$ cat src/rtl/float64_pkg.sv
// -----------------------------------------------------------------------------
// float64_pkg
// Shared constants for the binary64 normalise/round/pack block: exception flag
// bit positions, exponent limits, round-to-nearest-even increment and mask, and
// the one-hot FSM state encoding.
// -----------------------------------------------------------------------------
package float64_pkg;

  // Exception flag bit positions inside the 5-bit flags word
  localparam int FLAG_INEXACT   = 0;
  localparam int FLAG_UNDERFLOW = 1;
  localparam int FLAG_OVERFLOW  = 2;
  localparam int FLAG_DIVBYZERO = 3;
  localparam int FLAG_INVALID   = 4;

  // Largest biased exponent that can still round to a finite value
  localparam int          EXP_MAX_NORM = 32'h0000_07FD;
  // Biased exponent field of infinity
  localparam logic [10:0] EXP_INF      = 11'h7FF;

  // Half-ULP increment and the mask of the ten bits dropped by rounding
  localparam logic [9:0]  ROUND_INC    = 10'h200;
  localparam logic [9:0]  ROUND_MASK   = 10'h3FF;

  // One-hot controller states
  typedef enum logic [4:0] {
    ST_IDLE = 5'b00001,
    ST_NORM = 5'b00010,
    ST_RND  = 5'b00100,
    ST_PACK = 5'b01000,
    ST_DONE = 5'b10000
  } state_e;

endpackage

$ cat src/rtl/float64_clz64.sv
// -----------------------------------------------------------------------------
// float64_clz64
// Combinational 64-bit leading-zero counter.
// Ports:
//   val  in  64  value to examine
//   cnt  out 7   number of leading zeros, 64 when val is zero
// -----------------------------------------------------------------------------
module float64_clz64 (
  input  logic [63:0] val,
  output logic [6:0]  cnt
);

  // Scan upward so that the most significant set bit is the last one to win
  always_comb begin
    cnt = 7'd64;
    for (int i = 0; i < 64; i++) begin
      if (val[i]) begin
        cnt = 7'(63 - i);
      end else begin
        cnt = cnt;
      end
    end
  end

endmodule

$ cat src/rtl/norm_round_pack_float64.sv
// -----------------------------------------------------------------------------
// norm_round_pack_float64
// Normalises a raw sign / unbiased exponent / 64-bit significand triple, rounds
// it to nearest-even (tininess detected before rounding) and packs it into an
// IEEE-754 binary64 word with per-operation exception flags.
// Ports:
//   ap_clk, ap_rst_n      clock, asynchronous active-low reset
//   ap_start              request; operands latched when accepted
//   ap_done / ap_ready    result valid (DONE state)
//   ap_idle               IDLE with no pending request
//   zSign, zExp, zSig     operand triple (implicit bit at zSig[62])
//   ap_return             packed binary64 result, held until the next one
//   flags                 {invalid,divbyzero,overflow,underflow,inexact}
//   working_key           locking key; bits [4:3] steer rounding
// -----------------------------------------------------------------------------
module norm_round_pack_float64
  import float64_pkg::*;
#(
  parameter int EXP_W = 16,
  parameter int KEY_W = 129
) (
  input  logic                    ap_clk,
  input  logic                    ap_rst_n,
  input  logic                    ap_start,
  output logic                    ap_done,
  output logic                    ap_idle,
  output logic                    ap_ready,
  input  logic                    zSign,
  input  logic signed [EXP_W-1:0] zExp,
  input  logic [63:0]             zSig,
  output logic [63:0]             ap_return,
  output logic [4:0]              flags,
  input  logic [KEY_W-1:0]        working_key
);

  localparam logic signed [EXP_W-1:0] EXP_MAX_S = EXP_W'(EXP_MAX_NORM);

  state_e                  state_r, state_nxt_s;
  logic                    sign_r, zero_r, ovf_r;
  logic signed [EXP_W-1:0] zexp_r, exp_r;
  logic [63:0]             zsig_r, sig_r;
  logic [4:0]              flg_r;

  logic [63:0]             inc_s;
  logic                    tie_en_s;
  logic                    unused_key_s;

  logic [6:0]              clz_s;
  logic [EXP_W-1:0]        sc_s;
  logic [63:0]             norm_sig_s;
  logic signed [EXP_W-1:0] norm_exp_s;

  logic [63:0]             sum_s, shr_s, lost_mask_s, rsig_s;
  logic [EXP_W-1:0]        neg_exp_s;
  logic                    unf_s, big_s, ovf_s;
  logic signed [EXP_W-1:0] rexp_s;
  logic [9:0]              rb_s;
  logic [4:0]              rflg_s;

  logic [53:0]             m_s;
  logic [10:0]             pexp_s;
  logic [63:0]             packed_s, result_s;

  // Key bit 3 selects the real half-ULP increment, bit 4 low enables tie-to-even
  assign inc_s        = working_key[3] ? {54'h0, ROUND_INC} : 64'h0;
  assign tie_en_s     = ~working_key[4];
  assign unused_key_s = ^{working_key[KEY_W-1:5], working_key[2:0]};

  assign ap_done  = (state_r == ST_DONE);
  assign ap_ready = ap_done;
  assign ap_idle  = (state_r == ST_IDLE) && !ap_start;

  float64_clz64 u_clz (
    .val (zsig_r),
    .cnt (clz_s)
  );

  // Normalisation: bring the leading one to bit 62 (a set bit 63 shifts right with jam)
  always_comb begin
    sc_s = {{(EXP_W-7){1'b0}}, clz_s} - {{(EXP_W-1){1'b0}}, 1'b1};
    if (clz_s == 7'd0) begin
      norm_sig_s = {1'b0, zsig_r[63:1]} | {63'h0, zsig_r[0]};
    end else begin
      norm_sig_s = zsig_r << (clz_s - 7'd1);
    end
    norm_exp_s = zexp_r - $signed(sc_s);
  end

  // Shared by RND (overflow carry test) and PACK (rounded significand)
  assign sum_s       = sig_r + inc_s;
  assign unf_s       = exp_r[EXP_W-1];
  assign neg_exp_s   = -exp_r;
  assign big_s       = |neg_exp_s[EXP_W-1:6];
  assign shr_s       = sig_r >> neg_exp_s[5:0];
  assign lost_mask_s = (64'h1 << neg_exp_s[5:0]) - 64'h1;
  assign ovf_s       = (exp_r > EXP_MAX_S) || ((exp_r == EXP_MAX_S) && sum_s[63]);

  // Rounding stage: denormalise when the exponent is negative and derive flags
  always_comb begin
    rsig_s = sig_r;
    rexp_s = exp_r;
    rflg_s = 5'h00;
    if (unf_s) begin
      rexp_s = '0;
      if (big_s) begin
        rsig_s = {63'h0, |sig_r};
      end else begin
        rsig_s = shr_s | {63'h0, |(sig_r & lost_mask_s)};
      end
    end else begin
      rsig_s = sig_r;
      rexp_s = exp_r;
    end
    rb_s = rsig_s[9:0] & ROUND_MASK;
    if (zero_r) begin
      rflg_s = 5'h00;
    end else if (ovf_s) begin
      rflg_s[FLAG_OVERFLOW] = 1'b1;
      rflg_s[FLAG_INEXACT]  = 1'b1;
    end else begin
      rflg_s[FLAG_INEXACT]   = |rb_s;
      rflg_s[FLAG_UNDERFLOW] = unf_s & (|rb_s);
    end
  end

  // Packing: rounded significand added onto sign/exponent so a carry bumps the exponent
  always_comb begin
    m_s = sum_s[63:10];
    if (((sig_r[9:0] & ROUND_MASK) == ROUND_INC) && tie_en_s) begin
      m_s[0] = 1'b0;
    end else begin
      m_s[0] = sum_s[10];
    end
    pexp_s   = (m_s == 54'h0) ? 11'h000 : exp_r[10:0];
    packed_s = {sign_r, 63'h0} + {1'b0, pexp_s, 52'h0} + {10'h000, m_s};
    if (zero_r) begin
      result_s = {sign_r, 63'h0};
    end else if (ovf_r) begin
      result_s = {sign_r, EXP_INF, 52'h0};
    end else begin
      result_s = packed_s;
    end
  end

  // Next-state logic: fixed pipeline walk, DONE may accept back-to-back
  always_comb begin
    state_nxt_s = state_r;
    case (state_r)
      ST_IDLE: state_nxt_s = ap_start ? ST_NORM : ST_IDLE;
      ST_NORM: state_nxt_s = ST_RND;
      ST_RND:  state_nxt_s = ST_PACK;
      ST_PACK: state_nxt_s = ST_DONE;
      ST_DONE: state_nxt_s = ap_start ? ST_NORM : ST_IDLE;
      default: state_nxt_s = ST_IDLE;
    endcase
  end

  // State register and per-stage datapath registers
  always_ff @(posedge ap_clk or negedge ap_rst_n) begin
    if (!ap_rst_n) begin
      state_r   <= ST_IDLE;
      sign_r    <= 1'b0;
      zexp_r    <= '0;
      zsig_r    <= 64'h0;
      sig_r     <= 64'h0;
      exp_r     <= '0;
      zero_r    <= 1'b0;
      ovf_r     <= 1'b0;
      flg_r     <= 5'h00;
      ap_return <= 64'h0;
      flags     <= 5'h00;
    end else begin
      state_r <= state_nxt_s;
      case (state_r)
        ST_IDLE, ST_DONE: begin
          if (ap_start) begin
            sign_r <= zSign;
            zexp_r <= zExp;
            zsig_r <= zSig;
          end
        end
        ST_NORM: begin
          sig_r  <= norm_sig_s;
          exp_r  <= norm_exp_s;
          zero_r <= (zsig_r == 64'h0);
        end
        ST_RND: begin
          sig_r <= rsig_s;
          exp_r <= rexp_s;
          ovf_r <= ovf_s;
          flg_r <= rflg_s;
        end
        ST_PACK: begin
          ap_return <= result_s;
          flags     <= flg_r;
        end
        default: begin
          sig_r <= sig_r;
        end
      endcase
    end
  end

endmodule

$ cat config.mk
export PLATFORM = asap7
export DESIGN_NAME = norm_round_pack_float64
export DESIGN_NICKNAME = d
export VERILOG_FILES = /design/src/rtl/float64_pkg.sv /design/src/rtl/float64_clz64.sv /design/src/rtl/norm_round_pack_float64.sv
export SDC_FILE = /design/constraint.sdc
export NUM_CORES = 1
export LEC_CHECK = 0
export BUFFER_PORTS_ARGS = -buffer_cell BUFx2_ASAP7_75t_R
export CAP_MARGIN = 0
export CORE_MARGIN = 1
export CORE_UTILIZATION = 30
export CORNER = BC
export DETAILED_ROUTE_END_ITERATION = 7
export PLACE_DENSITY_LB_ADDON = 0.08
export SYNTH_ARGS = -nofsm -noshare
export SYNTH_HDL_FRONTEND = slang
export SYNTH_HIERARCHICAL = 1
export SYNTH_MINIMUM_KEEP_SIZE = 0
export SYNTH_SLANG_ARGS = --single-unit
$ cat constraint.sdc
# times in ps, capacitances in fF
create_clock -name ap_clk -period 1310 [get_ports ap_clk]
set_input_delay 196.5 -clock ap_clk [delete_from_list [all_inputs] [get_ports ap_clk]]
set_output_delay 196.5 -clock ap_clk [all_outputs]
set_load 1 [all_outputs]
==> results.yml, run 1 <==
clock_network:
  holdBufCountCts: 0
  ctsLongestPathBuffers: 3
  cts_resized: 0
  cts_htree_levels: 1
  clk_pin_slew_ps: 14
  clkLatencyLatePin_ps: 73
  cts_tree: "built"
  cts-root-buf: "BUFx8"
  cts_made_buffers: 17
  cts_setup_buffers: 0
  clock_sinks: 238
finish:
  fin_util_pct: 31.55
  nNetsFinal: 3493
  layout-drive-gt1-share_pct: 35.21
  final_cell_mix: "OR3x1 (311), OA211x2 (303), AO21x1 (272)"
  layout_commonest_cell: "OR3x1"
  instances_no_fill: 3609
  antenna_cells: 0
  area_growth_pct: 4.730
sta:
  maxSlewHeadroom_pct: -5.061
  skew_ps: 8.229
  finalHoldViolCount: 0
  min_period_ps: 931.3
  worst_pin_slew_ps: 336.2
  post-route-period-util_pct: 71.09
  setup_tns_ps: 0
  setup_violations: 0
  rsz0062_at_grt: "false"
  fin_ws_ps: 378.7
  slew_violations: 19
  max_freq_mhz: 1074
setup_path:
  r2r_cells: 27
  critical_path.max_fanout: 61
  cp_slowest_stage_delay_ps: 75
  critical_path_class: "reg -> reg"
  r2r_end: "sig_r[40]$_DFFE_PN0P_"
  crit_arrival_ps: 984
  r2r_slack_ps: 379
  path_delay_family: "compound AO/OA/AOI/OAI gates"
  start_kind: "register"
  cp_data_required_time_ps: 1363
  crit_path_end_kind: "register"
  crit_buf_inv: 4
  crit_path_top_delay_cell: "XNOR2x2"
  worstReg2RegStart: "zsig_r[2]$_DFFE_PN0P_"
  crit_path_frequent_cell: "OA211x2"
yosys:
  yosysUniqueCellTypes: 52
  synth_top_area_share_pct: 24.27
  yosys.area.top_type: "DFFASRHQNx1"
  yosys-top-cells-area: "DFFASRHQNx1 (24%), OA211x2 (9.5%), OR3x1 (7.3%)"
  synthFlopType: "DFFASRHQNx1"
  synth_seq_area_share_pct: 24.27
  yosysWarnings: 33
  syn_area_per_cell_um2: 0.1181
  synth_area_um2: 371.7
  ys_async_sr_fraction_pct: 100.0
  ys_ff_latch: 238
  synthesis.instances: 3148
placed_design:
  routabilityCongestion: 0.6594
  dp_slack_ps: 410.9
  io_buffer_count: 155
  dp_hpwl_mm: 10.85
  placed_cells: 3582
floorplanning:
  dieArea_mm2: 0.001384
  die_h_um: 37.20
  initial_utilization_pct: 30.13
  die-width_um: 37.20
  top_level_ports: 285
  rows: 130
  core_area_mm2: 0.001234
min_path:
  min_from: "ap_return[31]$_DFFE_PN0P_"
  worst_hold_path.endpoint: "ap_return[31]$_DFFE_PN0P_"
  min_path_cells: 1
  hold_path_class: "reg -> reg"
detailed_routing:
  drtIter0Drc: 1113
  routed_wl_mm: 14.59
  vias: 34200
  firstDrtPassIters: 4
  routed_via_density: 9.477
  drc_errors: 0
  wl_per_cell_um: 4.044
  ant_nets: 0
global_routing:
  grt_max_degree: 89
  grt_pass1_vias: 28950
  overflow: 0
  grtUsageTotal_pct: 12.03
  grt_pass1_wl_mm: 20.20
outcome:
  violations: "max-slew violations"
  status: "finished, violations left"
flow_run:
  drv_cap: 0
## synthesized netlist by cell type (42+ instances only)
master	n
AND2x2	77
AND3x1	141
AND4x1	57
AO21x1	273
AO32x1	42
AOI21x1	54
BUFx2	306
DFFASRHQNx1	238
INVx1	237
NAND2x1	67
NOR2x1	157
OA211x2	303
OA21x2	158
OAI22x1	61
OR2x2	211
OR3x1	311
OR4x1	71
XNOR2x2	58
## flip-flops by register name (all words and copies together), names as in the netlist
name,flops
exp_r,16
zsig_r,64
state_r,5
ovf_r,1
flags,3
sig_r,64
zexp_r,16
zero_r,1
ap_return,64
flg_r,3
sign_r,1
## worst reg2reg max path: cells and delay by family, from the launching register on
| kind | cells | stage delay, ps |
|---|---|---|
| AO/OA/AOI/OAI | 13 | 339 |
| AND/OR/NAND/NOR | 9 | 326 |
| XOR/XNOR | 1 | 75 |
| flip-flops | 1 | 63 |
| buffers and inverters | 4 | 108 |
## cell type report
class | count | area, um^2
Fill cell | 6128 | 844.6
Multi-Input combinational cell | 2352 | 247.7
Sequential cell | 238 | 90.22
Timing Repair Buffer | 188 | 14.46
Tie cell | 240 | 10.50
Inverter | 238 | 10.45
Tap cell | 326 | 9.506
Clock buffer | 19 | 5.263
Clock inverter | 8 | 1.254
## per-layer routing
| metal | vias up | part of all wire (%) | GRT usage, % | wire, um |
|---|---|---|---|---|
| M3 | 2657 | 50 | 25.45 | 7294 |
| M5 | 4 | 3.6 | 2.691 | 519 |
| M6 | 2 | 0 | 0 | 0 |
| M1 | 11640 | - | - | - |
| M4 | 349 | 8.9 | 2.884 | 1296 |
| M7 | - | 0.069 | 0.07573 | 10 |
| M2 | 19550 | 38 | 27.25 | 5473 |
## kinds of logic (layout without fill, tap and decap cells)
group           Yosys count  in the layout  share of synthesized area, %
other cells               2            240                       0.02353
simple gates           1169           1169                         28.82
buf+inv                 556            453                         9.119
flops                   238            238                         24.27
fa+ha+maj                 9              9                        0.4157
xor+xnor                 79             79                         3.412
compound gates         1095           1095                         33.95
## worst max path at each step
stage	from	endpoint	cells after the start
2_1_floorplan	zsig_r[2]$_DFFE_PN0P_	exp_r[13]$_DFFE_PN0P_	33
3_3_place_gp	zsig_r[2]$_DFFE_PN0P_	sig_r[40]$_DFFE_PN0P_	27
3_5_place_dp	zsig_r[2]$_DFFE_PN0P_	exp_r[13]$_DFFE_PN0P_	30
4_1_cts	zsig_r[2]$_DFFE_PN0P_	sig_r[40]$_DFFE_PN0P_	27
5_1_grt	zsig_r[2]$_DFFE_PN0P_	sig_r[40]$_DFFE_PN0P_	27
6_report	zsig_r[2]$_DFFE_PN0P_	sig_r[40]$_DFFE_PN0P_	27
## stage by stage
stage / hold slack, ps / cell area, um^2
6_report: 38.53 / 389.3
3_3_place_gp: 38.45 / 382.8
4_1_cts: 38.85 / 389.3
2_1_floorplan: 36.87 / 382.2
5_1_grt: 39.67 / 389.3
3_5_place_dp: 38.65 / 382.8
Power of run 1 is left out: the tool's default activity adds up to more than one toggle a clock period on the data nets, which glitch-free logic cannot reach.
==> run 2: changes to the inputs <==
Clock period 1310 ps to 840 ps, I/O delays scaled along.
==> run 2 against run 1 <==
  * The flow finishes with violations (max-slew violations, negative setup slack)
  * Clock-buffer cell count rose by 1
  * First-iteration DRC count rose by 4.6%
  * Via count rose by 0.94%
  * Sequential cell count stayed put
  * Clock skew up 3.1 ps
  * Maximum frequency rose by 11%
  * Cell count increased by 0.72%
  * Cell area is 0.69% higher
  * Die area stayed put
  * Worst hold slack improved by 0.28 ps
  * Critical path type unchanged
  * Highest routed layer unchanged
==> results.yml, run 2 (synthesis gave the netlist of run 1 again) <==
finish:
  stdcell_area_um2: 392.0
  nNetsFinal: 3518
  area_growth_pct: 5.452
  layout_commonest_cell: "OR3x1"
  layout-drive-gt1-share_pct: 35.72
  final_cell_mix: "OR3x1 (311), OA211x2 (303), AO21x1 (272)"
  reg_top3: "ap_return x64, sig_r x64, zsig_r x64"
  antenna_cells: 0
clock_network:
  clk_pin_slew_ps: 12
  clkLatencyLatePin_ps: 76
  cts_setup_buffers: 0
  cts_tree: "built"
  clock_sinks: 238
  cts-root-buf: "BUFx8"
  cts_made_buffers: 17
  holdBufCountCts: 0
  cts_resized: 0
  cts_htree_levels: 1
  ctsLongestPathBuffers: 3
setup_path:
  r2r_end: "sig_r[16]$_DFFE_PN0P_"
  cp_data_required_time_ps: 893
  cp_slowest_stage_delay_ps: 71
  r2r_cells: 26
  crit_path_frequent_cell: "OA211x2"
  worstReg2RegStart: "zsig_r[2]$_DFFE_PN0P_"
  crit_path_top_delay_cell: "OA211x2"
  crit_arrival_ps: 895
  critical_path.max_fanout: 123
  crit_path_end_kind: "register"
  start_kind: "register"
  r2r_slack_ps: -2
  critical_path_class: "reg -> reg"
global_routing:
  grt_max_degree: 124
  overflow: 0
  grt_pass1_vias: 29000
  grtUsageTotal_pct: 12.21
  grt_pass1_wl_mm: 20.39
min_path:
  worst_hold_path.endpoint: "ap_return[37]$_DFFE_PN0P_"
  min_path_cells: 1
  hold_path_class: "reg -> reg"
  min_from: "ap_return[37]$_DFFE_PN0P_"
floorplanning:
  initial_utilization_pct: 30.13
  rows: 130
  dieArea_mm2: 0.001384
  top_level_ports: 285
  core_area_mm2: 0.001234
  die_h_um: 37.20
  die-width_um: 37.20
detailed_routing:
  drtIter0Drc: 1164
  routed_via_density: 9.497
  wl_per_cell_um: 4.086
  routed_wl_mm: 14.85
  drc_errors: 0
  firstDrtPassIters: 5
  ant_nets: 0
  vias: 34520
placed_design:
  place_area_um2: 385.1
  dp_hpwl_mm: 10.97
  io_buffer_count: 155
  routabilityCongestion: 0.6454
sta:
  rsz0062_at_grt: "false"
  slew_violations: 12
  worst_pin_slew_ps: 324.1
  min_period_ps: 841.7
  setup_violations: 1
  max_freq_mhz: 1188
  maxSlewHeadroom_pct: -1.268
  post-route-period-util_pct: 100.2
  hold_slack_ps: 38.80
  skew_ps: 11.36
  fin_ws_ps: -1.685
  finalHoldViolCount: 0
flow_run:
  drv_cap: 0
outcome:
  violations: "max-slew violations, negative setup slack"
  status: "finished, violations left"
-- run 2: critical path: cells and delay by family, from the launching register on --
| kind | cells | cell delay [ps] |
|---|---|---|
| buf+inv | 4 | 70 |
| simple gates | 7 | 179 |
| compound gates | 15 | 410 |
| flops | 1 | 59 |
-- run 2: layout make-up --
type	count	area [um^2]
multi-input cells	2352	247.7
well taps	326	9.506
fillers	6166	841.9
clock buffers	20	5.497
repair buffers	213	16.71
inverters	238	10.45
flip-flops and latches	238	90.22
tie cells	240	10.50
clock inverters	8	1.458
-- run 2: worst max path at each step --
stage	startpoint	endpoint	slack (ps)	cells after the start
6_report	zsig_r[2]$_DFFE_PN0P_	sig_r[16]$_DFFE_PN0P_	-2	26
3_5_place_dp	zsig_r[2]$_DFFE_PN0P_	exp_r[13]$_DFFE_PN0P_	71	30
3_3_place_gp	zsig_r[2]$_DFFE_PN0P_	exp_r[13]$_DFFE_PN0P_	66	30
5_1_grt	zsig_r[2]$_DFFE_PN0P_	sig_r[16]$_DFFE_PN0P_	31	27
2_1_floorplan	zsig_r[2]$_DFFE_PN0P_	exp_r[13]$_DFFE_PN0P_	64	33
4_1_cts	zsig_r[2]$_DFFE_PN0P_	exp_r[13]$_DFFE_PN0P_	69	30
-- run 2: stage by stage --
step / TNS [ps] / worst slack [ps] / cells / util, %
finish: -1.685 / -1.685 / 3635 / 31.77
global route: 0 / 30.55 / 3635 / 31.77
CTS: 0 / 69.14 / 3635 / 31.77
detailed placement: 0 / 70.95 / 3607 / 31.21
global placement: 0 / 66.28 / 3607 / 31.21
floorplan: 0 / 63.79 / 3386 / -
-- run 2: per-layer routing --
layer / GRT usage (%) / wire (um)
M7: 0.09566 / 13
M6: 0 / 0
M5: 2.525 / 502
M4: 3.296 / 1352
M3: 25.88 / 7416
M2: 27.41 / 5569
Power of run 2 is left out for the same reason.
==> run 3: changes to the inputs <==
--- a/config.mk
+++ b/config.mk
@@ -14,2 +14,3 @@
 export PLACE_DENSITY_LB_ADDON = 0.08
+export RECOVER_POWER = 25
 export SYNTH_ARGS = -nofsm -noshare
==> constraint.sdc (replaced) <==
# times in ps, capacitances in fF
create_clock -name ap_clk -period 840 [get_ports ap_clk]
set_input_delay 42 -clock ap_clk [delete_from_list [all_inputs] [get_ports ap_clk]]
set_output_delay 42 -clock ap_clk [all_outputs]
set_load 1 [all_outputs]
==> run 3 against run 2 <==
  * The run now ends clean
  * Worst hold slack lost 35 ps
  * Die area is the same
  * Setup slack gained 20 ps
  * Utilization grew 1.3 points
  * Critical path depth is the same
  * Non-clock buffer count grew 226
  * Register-to-register slack gained 20 ps
  * Critical path type unchanged
  * Cell area grew 4.2%
==> results.yml, run 3 (synthesis gave the netlist of run 1 again) <==
clock_network:
  clock_sinks: 238
  clk_pin_slew_ps: 15
  ctsLongestPathBuffers: 3
  clkLatencyLatePin_ps: 75
  cts-root-buf: "BUFx8"
  cts_htree_levels: 1
  cts_made_buffers: 17
  cts_tree: "built"
setup_path:
  crit_arrival_ps: 875
  critical_path.max_fanout: 123
  crit_path_frequent_cell: "OA211x2"
  start_kind: "register"
  cp_data_required_time_ps: 893
  crit_path_top_delay_cell: "OA211x2"
  crit_path_end_kind: "register"
  critical_path_class: "reg -> reg"
  cp_slowest_stage_delay_ps: 65
global_routing:
  grtUsageTotal_pct: 12.37
  grt_pass1_wl_mm: 20.75
  grt_pass1_vias: 30360
  overflow: 0
  grt_max_degree: 124
floorplanning:
  initial_utilization_pct: 30.13
  die-width_um: 37.20
  dieArea_mm2: 0.001384
  top_level_ports: 285
  core_area_mm2: 0.001234
  rows: 130
  die_h_um: 37.20
detailed_routing:
  ant_nets: 0
  routed_wl_mm: 14.99
  drc_errors: 0
  vias: 35380
  drtIter0Drc: 1172
  routed_via_density: 9.157
  firstDrtPassIters: 5
  wl_per_cell_um: 3.881
placed_design:
  routabilityCongestion: 0.6420
  placed_cells: 3602
  dp_hpwl_mm: 11.00
  io_buffer_count: 155
sta:
  skew_ps: 10.10
  setup_violations: 0
  maxSlewHeadroom_pct: 12.71
  hold_slack_ps: 3.696
  setup_tns_ps: 0
  slew_violations: 0
  worst_pin_slew_ps: 279.3
  post-route-period-util_pct: 97.76
  max_freq_mhz: 1218
  min_period_ps: 821.2
  finalHoldViolCount: 0
  rsz0062_at_grt: "false"
finish:
  layout_commonest_cell: "BUFx2"
  layout-drive-gt1-share_pct: 39.86
  instances_no_fill: 3863
  nNetsFinal: 3744
  area_growth_pct: 9.927
  antenna_cells: 0
  final_cell_mix: "BUFx2 (387), OR3x1 (311), OA211x2 (303)"
  reg_top3: "ap_return x64, sig_r x64, zsig_r x64"
outcome:
  status: "completed"
flow_run:
  drv_cap: 0
min_path:
  hold_path_class: "in -> reg"
## run 3: changes by cell type in the layout (fill, tap and decap cells not counted), sizes merged
cell	previous run	this run
BUF	233	458
INV	243	246
## run 3: layer usage
| metal | up-vias | wire length, um | share of wire (%) | global-route usage [%] |
|---|---|---|---|---|
| M3 | 2632 | 7504 | 50 | 26.25 |
| M6 | 4 | 15 | 0.10 | 0.09340 |
| M7 | - | 8 | 0.053 | 0.06378 |
| M2 | 20230 | 5495 | 37 | 27.52 |
| M5 | 8 | 532 | 3.5 | 2.685 |
| M1 | 12140 | - | - | - |
| M4 | 357 | 1438 | 9.6 | 3.419 |
## run 3: metrics by stage
step	worst slack (ps)	util, %	instance area (um^2)
2_1_floorplan	63.79	-	382.2
3_3_place_gp	66.13	31.17	384.6
3_5_place_dp	67.89	31.17	384.6
4_1_cts	57.85	33.11	408.5
5_1_grt	17.73	33.12	408.6
6_report	18.78	33.12	408.6
## run 3: final cells by class
class / instances / area (um^2)
Clock buffer: 19 / 5.482
Clock inverter: 11 / 1.764
Fill cell: 6197 / 825.3
Inverter: 238 / 10.45
Multi-Input combinational cell: 2352 / 247.7
Sequential cell: 238 / 90.22
Tap cell: 326 / 9.506
Tie cell: 240 / 10.50
Timing Repair Buffer: 439 / 33.05
## run 3: final timing paths
path	slack, ps	end	start	depth (start not counted)
max	19	sig_r[16]$_DFFE_PN0P_	zsig_r[2]$_DFFE_PN0P_	26
min	4	zsig_r[9]$_DFFE_PN0P_	zSig[9]	4
max reg2reg	19	sig_r[16]$_DFFE_PN0P_	zsig_r[2]$_DFFE_PN0P_	26
min reg2reg	39	ap_return[47]$_DFFE_PN0P_	ap_return[47]$_DFFE_PN0P_	1
max in group asynchronous	555	zsig_r[38]$_DFFE_PN0P_	ap_rst_n	6
min in group asynchronous	25	ap_return[38]$_DFFE_PN0P_	ap_rst_n	4
## run 3: worst max-delay path: cells and delay by family (launching register included)
kind                   cells  cell delay, ps
and+or+nand+nor            7             179
buffers and inverters      4              72
DFF                        1              60
AOI/OAI and AO/OA         15             400
## run 3: repair_timing
| item | in CTS | in global routing |
|---|---|---|
| hold buffers | 228 | 2 |
| gates resized for setup | 0 | 0 |
| endpoints found under the hold margin | 101 | 19 |
| setup buffers | 0 | 0 |
Power of run 3 is left out for the same reason.
